**src/rtl/load_store_unit_if.sv**
```systemverilog
// Request/response and word-RAM signals of the load/store unit.
// The slave modport is the unit's view and the master modport is the CPU + RAM side.
interface load_store_unit_if;
   logic        req_valid;
   logic        req_ready;
   logic        req_we;
   logic [1:0]  req_size;
   logic        req_unsigned;
   logic [31:0] req_addr;
   logic [31:0] req_wdata;
   logic        resp_valid;
   logic [31:0] resp_rdata;
   logic        resp_err;
   logic        mem_we;
   logic [9:0]  mem_addr;
   logic [31:0] mem_wdata;
   logic [31:0] mem_rdata;

   // Handshake: a request transfers on a rising edge where req_valid && req_ready.
   // resp_valid is a one-cycle pulse with no backpressure.
   // mem_rdata is combinational for the current mem_addr.
   modport master (
      output req_valid, req_we, req_size, req_unsigned, req_addr, req_wdata,
      input  req_ready, resp_valid, resp_rdata, resp_err,
      input  mem_we, mem_addr, mem_wdata,
      output mem_rdata
   );

   modport slave (
      input  req_valid, req_we, req_size, req_unsigned, req_addr, req_wdata,
      output req_ready, resp_valid, resp_rdata, resp_err,
      output mem_we, mem_addr, mem_wdata,
      input  mem_rdata
   );
endinterface

```
**src/rtl/load_store_unit.sv**
```systemverilog
// Load/store unit in front of a 1024-word RAM; sub-word stores read-modify-write.
// Define LSU_ALIGN_CHECK_EN to reject misaligned accesses instead of forcing alignment.
module load_store_unit (
   input  logic                  clk,
   input  logic                  rst,
   load_store_unit_if.slave      bus,
   output logic [1:0]            dbg_state
);
   typedef enum logic [1:0] {IDLE = 2'd0, READ = 2'd1, WRITE = 2'd2, RESP = 2'd3} state_t;
   localparam logic [1:0] SZ_BYTE = 2'b00;
   localparam logic [1:0] SZ_HALF = 2'b01;

   state_t      state_q, state_d;
   logic        we_q, we_d;
   logic [1:0]  size_q, size_d;
   logic        uns_q, uns_d;
   logic [11:0] addr_q, addr_d;
   logic [31:0] wdata_q, wdata_d;
   logic        mem_we_q, mem_we_d;
   logic [9:0]  mem_addr_q, mem_addr_d;
   logic [31:0] mem_wdata_q, mem_wdata_d;
   logic        resp_valid_q, resp_valid_d;
   logic        resp_err_q, resp_err_d;
   logic [31:0] resp_rdata_q, resp_rdata_d;

   logic        req_err;
   logic        align_err;
   logic [11:0] eff_addr;
   logic [31:0] merged;
   logic [31:0] shifted;
   logic [31:0] load_ext;

   always_comb begin
      eff_addr = bus.req_addr[11:0];
`ifdef LSU_ALIGN_CHECK_EN
      align_err = (bus.req_size == SZ_HALF && bus.req_addr[0]) ||
                  (bus.req_size == 2'b10 && bus.req_addr[1:0] != 2'b00);
`else
      align_err = 1'b0;
      if (bus.req_size == SZ_HALF) eff_addr[0] = 1'b0;
      if (bus.req_size == 2'b10)   eff_addr[1:0] = 2'b00;
`endif
      req_err = (|bus.req_addr[31:12]) || (bus.req_size == 2'b11) || align_err;
   end

   // Lane handling is little-endian on the latched byte offset.
   always_comb begin
      merged  = bus.mem_rdata;
      shifted = bus.mem_rdata >> {addr_q[1:0], 3'b000};
      case (size_q)
         SZ_BYTE: begin
            merged[{addr_q[1:0], 3'b000} +: 8] = wdata_q[7:0];
            load_ext = {{24{~uns_q & shifted[7]}}, shifted[7:0]};
         end
         SZ_HALF: begin
            merged[{addr_q[1], 4'b0000} +: 16] = wdata_q[15:0];
            load_ext = {{16{~uns_q & shifted[15]}}, shifted[15:0]};
         end
         default: begin
            merged   = wdata_q;
            load_ext = bus.mem_rdata;
         end
      endcase
   end

   always_comb begin
      state_d      = state_q;
      we_d         = we_q;
      size_d       = size_q;
      uns_d        = uns_q;
      addr_d       = addr_q;
      wdata_d      = wdata_q;
      mem_we_d     = 1'b0;
      mem_addr_d   = 10'd0;
      mem_wdata_d  = 32'd0;
      resp_valid_d = 1'b0;
      resp_err_d   = 1'b0;
      resp_rdata_d = 32'd0;
      case (state_q)
         IDLE: begin
            if (bus.req_valid) begin
               we_d    = bus.req_we;
               size_d  = bus.req_size;
               uns_d   = bus.req_unsigned;
               addr_d  = eff_addr;
               wdata_d = bus.req_wdata;
               if (req_err) begin
                  state_d      = RESP;
                  resp_valid_d = 1'b1;
                  resp_err_d   = 1'b1;
               end else if (!bus.req_we || bus.req_size != 2'b10) begin
                  state_d    = READ;
                  mem_addr_d = eff_addr[11:2];
               end else begin
                  state_d     = WRITE;
                  mem_we_d    = 1'b1;
                  mem_addr_d  = eff_addr[11:2];
                  mem_wdata_d = bus.req_wdata;
               end
            end
         end
         READ: begin
            if (we_q) begin
               state_d     = WRITE;
               mem_we_d    = 1'b1;
               mem_addr_d  = addr_q[11:2];
               mem_wdata_d = merged;
            end else begin
               state_d      = RESP;
               resp_valid_d = 1'b1;
               resp_rdata_d = load_ext;
            end
         end
         WRITE: begin
            state_d      = RESP;
            resp_valid_d = 1'b1;
         end
         default: state_d = IDLE;
      endcase
   end

   always_ff @(posedge clk) begin
      if (rst) begin
         state_q      <= IDLE;
         we_q         <= 1'b0;
         size_q       <= 2'b00;
         uns_q        <= 1'b0;
         addr_q       <= 12'd0;
         wdata_q      <= 32'd0;
         mem_we_q     <= 1'b0;
         mem_addr_q   <= 10'd0;
         mem_wdata_q  <= 32'd0;
         resp_valid_q <= 1'b0;
         resp_err_q   <= 1'b0;
         resp_rdata_q <= 32'd0;
      end else begin
         state_q      <= state_d;
         we_q         <= we_d;
         size_q       <= size_d;
         uns_q        <= uns_d;
         addr_q       <= addr_d;
         wdata_q      <= wdata_d;
         mem_we_q     <= mem_we_d;
         mem_addr_q   <= mem_addr_d;
         mem_wdata_q  <= mem_wdata_d;
         resp_valid_q <= resp_valid_d;
         resp_err_q   <= resp_err_d;
         resp_rdata_q <= resp_rdata_d;
      end
   end

   // Outputs are gated by rst so a reset raised mid-cycle takes effect at once.
   assign bus.req_ready  = (state_q == IDLE) && !rst;
   assign bus.resp_valid = resp_valid_q && !rst;
   assign bus.resp_err   = resp_err_q && !rst;
   assign bus.resp_rdata = rst ? 32'd0 : resp_rdata_q;
   assign bus.mem_we     = mem_we_q && !rst;
   assign bus.mem_addr   = rst ? 10'd0 : mem_addr_q;
   assign bus.mem_wdata  = rst ? 32'd0 : mem_wdata_q;
   assign dbg_state      = state_q;
endmodule
```
**src/flat_wrapper.sv**
```systemverilog
// flat-port wrapper written by rule: the top's interface ports become plain ports
module load_store_unit_flat 
  (clk, rst, dbg_state, bus_req_valid, bus_req_we, bus_req_size, bus_req_unsigned, bus_req_addr, bus_req_wdata, bus_req_ready, bus_resp_valid, bus_resp_rdata, bus_resp_err, bus_mem_we, bus_mem_addr, bus_mem_wdata, bus_mem_rdata);
  load_store_unit_if bus_i ();
  input  logic clk;
  input  logic rst;
  output logic [1:0] dbg_state;
  input wire logic [$bits(bus_i.req_valid)-1:0] bus_req_valid;
  input wire logic [$bits(bus_i.req_we)-1:0] bus_req_we;
  input wire logic [$bits(bus_i.req_size)-1:0] bus_req_size;
  input wire logic [$bits(bus_i.req_unsigned)-1:0] bus_req_unsigned;
  input wire logic [$bits(bus_i.req_addr)-1:0] bus_req_addr;
  input wire logic [$bits(bus_i.req_wdata)-1:0] bus_req_wdata;
  output wire logic [$bits(bus_i.req_ready)-1:0] bus_req_ready;
  output wire logic [$bits(bus_i.resp_valid)-1:0] bus_resp_valid;
  output wire logic [$bits(bus_i.resp_rdata)-1:0] bus_resp_rdata;
  output wire logic [$bits(bus_i.resp_err)-1:0] bus_resp_err;
  output wire logic [$bits(bus_i.mem_we)-1:0] bus_mem_we;
  output wire logic [$bits(bus_i.mem_addr)-1:0] bus_mem_addr;
  output wire logic [$bits(bus_i.mem_wdata)-1:0] bus_mem_wdata;
  input wire logic [$bits(bus_i.mem_rdata)-1:0] bus_mem_rdata;
  assign bus_i.req_valid = bus_req_valid;
  assign bus_i.req_we = bus_req_we;
  assign bus_i.req_size = bus_req_size;
  assign bus_i.req_unsigned = bus_req_unsigned;
  assign bus_i.req_addr = bus_req_addr;
  assign bus_i.req_wdata = bus_req_wdata;
  assign bus_req_ready = bus_i.req_ready;
  assign bus_resp_valid = bus_i.resp_valid;
  assign bus_resp_rdata = bus_i.resp_rdata;
  assign bus_resp_err = bus_i.resp_err;
  assign bus_mem_we = bus_i.mem_we;
  assign bus_mem_addr = bus_i.mem_addr;
  assign bus_mem_wdata = bus_i.mem_wdata;
  assign bus_i.mem_rdata = bus_mem_rdata;
  load_store_unit u_core (.clk(clk), .rst(rst), .bus(bus_i), .dbg_state(dbg_state));
endmodule
```
**config.mk**
```make
export PLATFORM = asap7
export DESIGN_NAME = load_store_unit_flat
export DESIGN_NICKNAME = d
export VERILOG_FILES = /design/src/rtl/load_store_unit_if.sv /design/src/rtl/load_store_unit.sv /design/src/flat_wrapper.sv
export SDC_FILE = /design/constraint.sdc
export NUM_CORES = 1
export LEC_CHECK = 0
export BUFFER_PORTS_ARGS = -buffer_cell BUFx2_ASAP7_75t_R
export CAP_MARGIN = 30
export CORE_MARGIN = 0.5
export CORE_UTILIZATION = 59
export CORNER = BC
export CTS_CLUSTER_DIAMETER = 5
export DETAILED_ROUTE_END_ITERATION = 7
export PLACE_DENSITY = 0.88
export SYNTH_ARGS = -nofsm -noshare
export SYNTH_HDL_FRONTEND = slang
export SYNTH_SLANG_ARGS = --single-unit
```
**constraint.sdc**
```tcl
# times in ps, capacitances in fF
create_clock -name clk -period 340 [get_ports clk]
set_input_delay 17 -clock clk [delete_from_list [all_inputs] [get_ports clk]]
set_output_delay 17 -clock clk [all_outputs]
set_load 1 [all_outputs]
```
# Word-level counts from Yosys, hierarchy flattened
# Index checks and enable logic that the tools add are counted.
# totals
ff_bits	127
inputBits	103
output_inout_bits	80
elab_cells	78
# classes
add_sub_neg	2
eq_ne	8
shift	5
n_mux	32
n_bitwise	5
reduce_logical	14
# ops
op	count
2-to-1 mux 32 bit	6
one-hot mux 32 bit (2 select lines)	3
bitwise mux 32 bit	2
2-to-1 mux 10 bit	4
variable shift 16 x 7 -> 32 bit, first input constant	1
variable shift 8 x 7 -> 32 bit, first input constant	1
variable part select 16 x 7 -> 32 bit	1
variable part select 8 x 7 -> 32 bit	1
right shift 32 x 5 -> 16 bit	1
one-hot mux 10 bit (2 select lines)	1
OR reduction 20 bit	1
negation 5 -> 7 bit	2
2-to-1 mux 1 bit	9
2-to-1 mux 2 bit	4
equality test 2 x 1 -> 1 bit, second input constant	3
equality test 2 bit, second input constant	3
one-hot mux 2 bit (3 select lines)	1
logical AND 1 bit	4
zero test 2 bit	2
!= test 2 bit, second input constant	2
inverter 1 bit	3
one-hot mux 1 bit (3 select lines)	1
OR reduction 3 bit	1
AND 1 bit	2
other kinds (5)	7

# Depth between registers and ports, before layout
# Gate-level depths: netlist (run 1).
# logic_depth
word_depth	6
depth_mapped	7
mapped_depth_nobuf	5

# Worst setup path before layout (run 1)
# OpenSTA, ideal clock, no wires.
# synth_timing
kind	register -> register
from	register u_core.state_q[1] (netlist: u_core.dbg_state[1])
to	register u_core.mem_wdata_q[28]
setup_ps	15.3
arrival_time_ps	166.6
required_time_ps	324.7
slack_ps	158.1
path_stages_with_launch	7
n_path_buf	2
synth_period_minus_slack_ps	181.9
cell_sequence	DFFHQNx1 BUFx4f AND3x2 AND4x1 AND3x4 BUFx6f AO32x2
# synth_via
elab_chain_len	2
elab_cells_between_ends	3
classes_between	1 x eq/ne; 1 x mux; 1 x reduce/logical
# synth_rtl
item	line	text
start: declaration	load_store_unit.sv:13	state_t state_q, state_d;
start signal: assignment	load_store_unit.sv:137	state_q <= state_d;
equality test 2 x 1 -> 1 bit / zero test 2 bit (equally long branches)	load_store_unit.sv:79	case (state_q)
one-hot mux 32 bit (2 select lines) (*)	load_store_unit.sv:79	
end signal: assignment	load_store_unit.sv:145	mem_wdata_q <= mem_wdata_d;
end: declaration	load_store_unit.sv:21	logic [31:0] mem_wdata_q, mem_wdata_d;
# Every way passes the cells marked *; elsewhere a longest branch is shown, timed or not.
# A chain may end at the register's enable or synchronous reset.

# Worst setup path after layout (run 1)
# layout_timing
from	register u_core.state_q[1] (netlist: u_core.dbg_state[1])
to	register u_core.mem_wdata_q[25]
# The elaborated chain is that of the path after synthesis.

==> results of run 1 <==
## critical path: cells and delay by family (launching register included)
family,cells,cell delay [ps]
buf+inv,1,14
flops,1,57
compound gates,1,33
simple gates,3,114
## power breakdown
part           internal (µW)  switching, µW
Combinational            178            172
Sequential               622           30.9
Clock                    473            240
## cells by family (layout without fill, tap and decap cells)
logic type / after synthesis / after routing / synth area share
AOI/OAI and AO/OA: 254 / 254 / 0.310
and+or+nand+nor: 223 / 223 / 0.213
xor gates and xnor gates: 2 / 2 / 0.00346
buffers and inverters: 102 / 447 / 0.0732
DFF: 127 / 127 / 0.400
## final timing paths
path | start | to | slack (ps) | cells after the start
worst max-delay path | u_core.dbg_state[1] | u_core.mem_wdata_q[25] | 96 | 5
worst min-delay path | bus_req_addr[1] | u_core.addr_q[1] | 0.7 | 4
worst min register to register | u_core.addr_q[4] | u_core.addr_q[4] | 52 | 2
worst max register to register | u_core.dbg_state[1] | u_core.mem_wdata_q[25] | 96 | 5
## metrics by stage
stage | std cells | util | hold WS (ps) | cell area, µm²
6_report | 1145 | 0.800 | 0.650 | 124
3_3_place_gp | 926 | 0.673 | 33.5 | 104
2_1_floorplan | 708 | - | 19.6 | 92.6
3_5_place_dp | 926 | 0.673 | 34.0 | 104
4_1_cts | 1136 | 0.795 | 0.109 | 123
5_1_grt | 1145 | 0.800 | 0.152 | 124
## registers in the layout (all words and copies together) (netlist names)
name	count
u_core.dbg_state	2
u_core.mem_addr_q	10
u_core.mem_we_q	1
u_core.we_q	1
u_core.mem_wdata_q	32
u_core.resp_err_q	1
u_core.wdata_q	32
u_core.uns_q	1
u_core.addr_q	12
u_core.resp_rdata_q	32
u_core.size_q	2
u_core.resp_valid_q	1
## synthesized netlist by cell type (3+ instances only)
cell and count:
AO32x2 14, BUFx2 52, NAND2x1 32, NOR2x1 89
OR4x1 6, AO22x1 27, OA211x2 75, BUFx3 8
AO222x2 15, OAI22x1 8, AND2x2 54, BUFx4f 3
AO21x1 73, OR3x1 28, INVx1 35, AND3x1 8
DFFHQNx1 127, OA21x2 37
## layout make-up
| type | instances | share of cell area |
|---|---|---|
| Clock buffer | 28 | 0.0457 |
| Clock inverter | 4 | 0.00282 |
| Inverter | 37 | 0.0133 |
| Multi-Input combinational cell | 479 | 0.394 |
| Sequential cell | 127 | 0.299 |
| Tap cell | 92 | 0.0217 |
| Timing Repair Buffer | 378 | 0.224 |
## routing by layer
layer | wire [µm] | global-route usage | vias up | share of wire
M6 | 0 | 0 | 0 | 0
M3 | 1410 | 0.382 | 933 | 0.53
M1 | - | - | 3194 | -
M5 | 113 | 0.0613 | 0 | 0.042
M2 | 783 | 0.365 | 4528 | 0.29
M7 | 0 | 0 | - | 0
M4 | 375 | 0.0495 | 168 | 0.14
==> metrics.md, run 1 <==
| Metric | Value |
|---|---|
| Hold buffer count at CTS | `178` |
| Slew Limit Fails | `0` |
| Worst Path Required | `393 ps` |
| P per Cell Area | `13,900 nW/µm²` |
| Row count | `46` |
| Critical Path Sink Type | `flip-flop` |
| Commonest cells after routing, fill and taps aside | `BUFx2, DFFHQNx1, NOR2x1, OA211x2, AO21x1` |
| CP max-delay cell | `DFFHQNx1` |
| Critical path cell sequence | `AND3x2 > AND4x1 > AND3x4 > AO32x2 > BUFx2` |
| Sequential area share after synthesis | `0.400` |
| Peak supply drop | `5110 µV` |
| Startpoint Class | `flip-flop` |
| Core area | `155 µm²` |
| Slew @ Worst Pin | `226 ps` |
| Final WL | `2680 µm` |
| Reg clk slew, reported paths | `12 ps` |
| Fill count | `587` |
| DRT Pass-1 Iters | `4` |
| Leak pwr | `0.0791 µW` |
| Antenna cells | `0` |
| Final setup margin | `96.4 ps` |
| Post-synth top flop | `DFFHQNx1` |
| IO Count | `183` |
| Gr usage total | `0.177` |
| Syn Area/Cell | `0.131 µm²` |
| Drt drc | `0` |
| Initial Util | `0.598` |
| WP data arrival | `296 ps` |
| Final Total Pwr | `1720 µW` |
| Multi-input gate area in the final layout | `48.8 µm²` |
| Share of layout cells above drive strength 1 | `0.582` |
| Final hold vios | `0` |
| # resized after CTS | `0` |
| Max-Slew Margin vs Limit | `0.294` |
| Final min period | `244 ps` |
| Mapped cell area | `92.6 µm²` |
| HP Class | `in2reg` |
| Max clock buf depth | `2` |
| Clock Sinks | `127` |
| Distinct cells, synth | `30` |
| DP Worst Slack | `113 ps` |
| H-tree levels | `4` |
| Crit-path max FO | `32` |
| Root buffer selected by CTS | `BUFx4` |
| Area contributors post-synth | `DFFHQNx1, OA211x2, NOR2x1` |
| Die Y | `13.5 µm` |
| # port buffers | `182` |
| Post-synthesis instance total | `708` |
| Status | `completed` |
| Total of max-cap violations | `0` |
| Vias | `8,823` |
| Seq. cell area | `37.0 µm²` |
| First-pass GRT wire length | `4010 µm` |
| Net count after synthesis | `811` |
| Fmax | `4110 MHz` |
| Largest net degree at the start of global routing | `79` |
| Commonest non-fill, non-tap cell in the layout | `BUFx2` |
| DP Wirelength | `1610 µm` |
| Layout Skew | `5.34 ps` |
| Fraction of registers with async set/reset | `0` |
| Clock latency on the worst-skew pair | `64 ps` |
| Area added between synthesis and finish | `33.8%` |
| Area leader, netlist | `DFFHQNx1` |
| CTS tree | `done` |
| Die Area | `183 µm²` |
| Area share of the largest cell type after synthesis | `0.400` |
| Seq cells post-synth | `127` |
| Grt ovf | `0` |
| YS warnings | `1` |
| Setup Viol. Count Final | `0` |
| DR iter-0 viols | `255` |
| Final worst-path cycle share | `0.716` |
| Antenna-violating nets left | `0` |
| CP peak stage delay | `57 ps` |
| Num CTS Buffers | `17` |
| Wire per inst | `2.34 µm` |
| TNS Setup | `0 ps` |
| Setup Buffers After CTS | `0` |
| # nets final | `1,143` |
| Final Wtd Congestion | `0.621` |
| Vias in the first global route | `8,133` |
| Width of the die | `13.5 µm` |
| RSZ-0062 raised after global routing | `false` |
| Crit Path Class | `reg2reg` |
| Via/cell ratio | `7.71` |
(Power assumes the default switching activity.)
==> run 2, diff against run 1 <==
--- a/config.mk
+++ b/config.mk
@@ -5,14 +5,15 @@
 export SDC_FILE = /design/constraint.sdc
 export NUM_CORES = 1
 export LEC_CHECK = 0
+export ABC_AREA = 1
 export BUFFER_PORTS_ARGS = -buffer_cell BUFx2_ASAP7_75t_R
 export CAP_MARGIN = 30
 export CORE_MARGIN = 0.5
-export CORE_UTILIZATION = 59
+export CORE_UTILIZATION = 51
 export CORNER = BC
 export CTS_CLUSTER_DIAMETER = 5
 export DETAILED_ROUTE_END_ITERATION = 7
-export PLACE_DENSITY = 0.88
+export PLACE_DENSITY = 0.79
 export SYNTH_ARGS = -nofsm -noshare
 export SYNTH_HDL_FRONTEND = slang
 export SYNTH_SLANG_ARGS = --single-unit
==> constraint.sdc (replaced) <==
# times in ps, capacitances in fF
create_clock -name clk -period 220 [get_ports clk]
set_input_delay 11 -clock clk [delete_from_list [all_inputs] [get_ports clk]]
set_output_delay 11 -clock clk [all_outputs]
set_load 1 [all_outputs]
==> metrics.md, run 2 <==
| Metric | Value |
|---|---|
| Status | `completed` |
| Seq cells post-synth | `127 (unchanged)` |
| # port buffers | `182 (unchanged)` |
| DP Worst Slack | `15.5 ps (-97.9 ps)` |
| Area added between synthesis and finish | `39.0%` |
| Max-Slew Margin vs Limit | `0.537 (+0.243)` |
| Vias | `9,732 (+10%)` |
| Post-synthesis simple-gate area fraction | `0.260 (+0.0467)` |
| CP Depth | `8 (+3)` |
| Cell area after layout | `149 µm² (+21%)` |
| Hold Path Depth | `5 (+1)` |
| Non-filler cells, final | `1,444 (+26%)` |
| Grt M4 use | `0.0392 (-0.0103)` |
| IO Count | `183 (unchanged)` |
| Wire per inst | `1.98 µm (-15%)` |
| Row count | `53 (+15%)` |
| Reg2reg path depth | `8 (+3)` |
| Slew @ Worst Pin | `148 ps (-77.9 ps)` |
| Total of max-cap violations | `0 (unchanged)` |
| Regs by FF count | `u_core.mem_wdata_q: 32 flops, u_core.resp_rdata_q: 32 flops, u_core.wdata_q: 32 flops` |
| Post-synthesis instance total | `862 (+22%)` |
| Vias in the first global route | `8,772 (+7.9%)` |
| TNS Setup | `0 ps (unchanged)` |
| Util after Layout | `0.721 (-0.0783)` |
| Critical path cell sequence | `AND2x2 > NAND2x1 > INVx2 > BUFx4f > NAND3x1 > BUFx2 > AOI21x1 > BUFx2` |
| Final worst-path cycle share | `0.978 (+0.261)` |
| Distinct cells, synth | `27 (-10%)` |
| # nets final | `1,428 (+25%)` |
| Setup Viol. Count Final | `0 (unchanged)` |
| Final setup margin | `4.88 ps (-91.6 ps)` |
| Mapped cell area | `107 µm² (+16%)` |
| Gr usage total | `0.138 (-0.0395)` |
| Placed Area | `122 µm² (+17%)` |
| Count leader, synth | `DFFHQNx1` |
| Adder-Cell Fraction of Synth Area | `0 (unchanged)` |
| CTS tree | `done` |
| HP Class | `in2reg` |
| Antenna cells | `0 (unchanged)` |
| Syn Area/Cell | `0.125 µm² (-4.7%)` |
| Worst Path Required | `277 ps (-116 ps)` |
| Commonest cells after routing, fill and taps aside | `BUFx2, DFFHQNx1, OA21x2, NOR2x1, NAND2x1` |
| Antenna-violating nets left | `0 (unchanged)` |
| DRT Pass-1 Iters | `3 (-1)` |
| P per Cell Area | `18,000 nW/µm² (+30%)` |
| Placed Cells | `1,116 (+21%)` |
| Peak supply drop | `7400 µV (+45%)` |
| Width of the die | `15.5 µm (+15%)` |
| Die Area | `241 µm² (+32%)` |
| CP peak stage delay | `52 ps (-5 ps)` |
| DR iter-0 viols | `234 (-8.2%)` |
| Root buffer selected by CTS | `BUFx4` |
| Post-synthesis compound-gate area fraction | `0.319 (+0.00903)` |
| Grt ovf | `0 (unchanged)` |
| Share of layout cells above drive strength 1 | `0.527 (-0.0552)` |
| Die Y | `15.5 µm (+15%)` |
| Via/cell ratio | `6.74 (-13%)` |
| M3 WL post-DR | `1460 µm (+3.5%)` |
| Final Wtd Congestion | `0.606 (-2.5%)` |
| Initial Util | `0.519 (-0.0787)` |
| H-tree levels | `4 (unchanged)` |
| Slew Limit Fails | `0 (unchanged)` |
| Area share of the largest cell type after synthesis | `0.345 (-0.0554)` |
| Crit Path Class | `reg2reg` |
| Crit-path most repeated cell | `BUFx2` |
| Commonest cells post-synth | `DFFHQNx1, OA21x2, NOR2x1` |
| Layout Skew | `8.61 ps (+3.27 ps)` |
| YS warnings | `1 (unchanged)` |
| Combinational family with the most area after synthesis | `compound AO/OA/AOI/OAI gates` |
| Area contributors post-synth | `DFFHQNx1, OA21x2, NOR2x1` |
| Crit-path max FO | `18 (-44%)` |
| Final hold vios | `0 (unchanged)` |
| Max clock buf depth | `2 (unchanged)` |
| Xor and xnor fraction of the mapped netlist area | `0 (-0.00346)` |
| GR peak layer | `M2` |
| Area leader, netlist | `DFFHQNx1` |
| GR Util M3 | `0.283 (-0.0989)` |
| DP Wirelength | `1840 µm (+14%)` |
| M2 WL | `972 µm (+24%)` |
| Cell family with most CP delay | `buffers and inverters` |
| Largest net degree at the start of global routing | `70 (-11%)` |
| Clock latency on the worst-skew pair | `67 ps (+3 ps)` |
| Drt drc | `0 (unchanged)` |
| RSZ-0062 raised after global routing | `false` |
| Commonest non-fill, non-tap cell in the layout | `BUFx2` |
| Num CTS Buffers | `17 (unchanged)` |
| Fraction of registers with async set/reset | `0 (unchanged)` |
| Fmax | `4650 MHz (+13%)` |
| First-pass GRT wire length | `4260 µm (+6.2%)` |
| M2 Track Usage GR | `0.312 (-0.0528)` |
| Net count after synthesis | `965 (+19%)` |
| WP buf/inv | `4 (+3)` |
| Final min period | `215 ps (-28.4 ps)` |
| Startpoint Class | `flip-flop` |
| Critical Path Sink Type | `flip-flop` |
| Leak pwr | `0.0946 µW (+20%)` |
| M4 wire length | `349 µm (-6.9%)` |
| Sequential area share after synthesis | `0.345 (-0.0554)` |
| Final WL | `2860 µm (+6.7%)` |
| CP max-delay cell | `DFFHQNx2` |
| Post-synth top flop | `DFFHQNx1` |
| Core area | `207 µm² (+34%)` |
| Reg clk slew, reported paths | `12 ps (about the same)` |
| Clock Sinks | `127 (unchanged)` |
| WP data arrival | `272 ps (-24 ps)` |
run 2: path summary, 6_finish.rpt:
| path | start | endpoint | slack [ps] |
|---|---|---|---|
| worst max register to register | u_core.dbg_state[1] | u_core.mem_wdata_q[21] | 5 |
| worst min register to register | u_core.dbg_state[0] | u_core.dbg_state[0] | 45 |
| worst min-delay path | bus_req_wdata[8] | u_core.wdata_q[8] | 1 |
| worst max-delay path | u_core.dbg_state[1] | u_core.mem_wdata_q[21] | 5 |
run 2: logic make-up (layout without fill, tap and decap cells):
kind of cell           count (synthesis)  after routing
and+or+nand+nor                      291            291
AOI/OAI and AO/OA                    316            316
buffers and inverters                128            604
DFF                                  127            127
run 2: layout make-up:
cell class              count  area [µm²]
fillers                   972        57.7
inverters                  62        2.93
repair buffers            510        38.4
clock buffers              19        3.88
flip-flops and latches    127        37.1
clock inverters            13        1.66
well taps                 106        3.09
multi-input cells         607        62.3
run 2: metrics by stage:
stage               hold slack (ps)  power [µW]
floorplan                      11.3        1490
global placement               26.5        1610
detailed placement             26.6        1620
CTS                           -23.9        2640
global route                0.00802        2740
finish                         1.07        2680
run 2: report_power, final:
part	internal, µW	switching [µW]
combinational	342	388
sequential	945	32.1
clock	540	434
run 2: worst register-to-register path, delay by kind of cell (launching register included):
kind / cells / stage delay, ps
AO/OA/AOI/OAI: 1 / 7
buffers and inverters: 4 / 90
flip-flops: 1 / 52
AND/OR/NAND/NOR: 3 / 60
run 2: layer usage:
layer,vias to the layer above,part of all wire
M7,-,0
M6,0,0
M3,747,0.51
M1,3816,-
M5,0,0.028
M2,5054,0.34
M4,115,0.12
run 2: what timing repair did:
item | in CTS | in global routing
gates resized for setup | 0 | 6
endpoints found under the setup margin | 0 | 18
setup buffers | 0 | 2
hold buffers | 230 | 64
hold endpoints to repair | 124 | 51
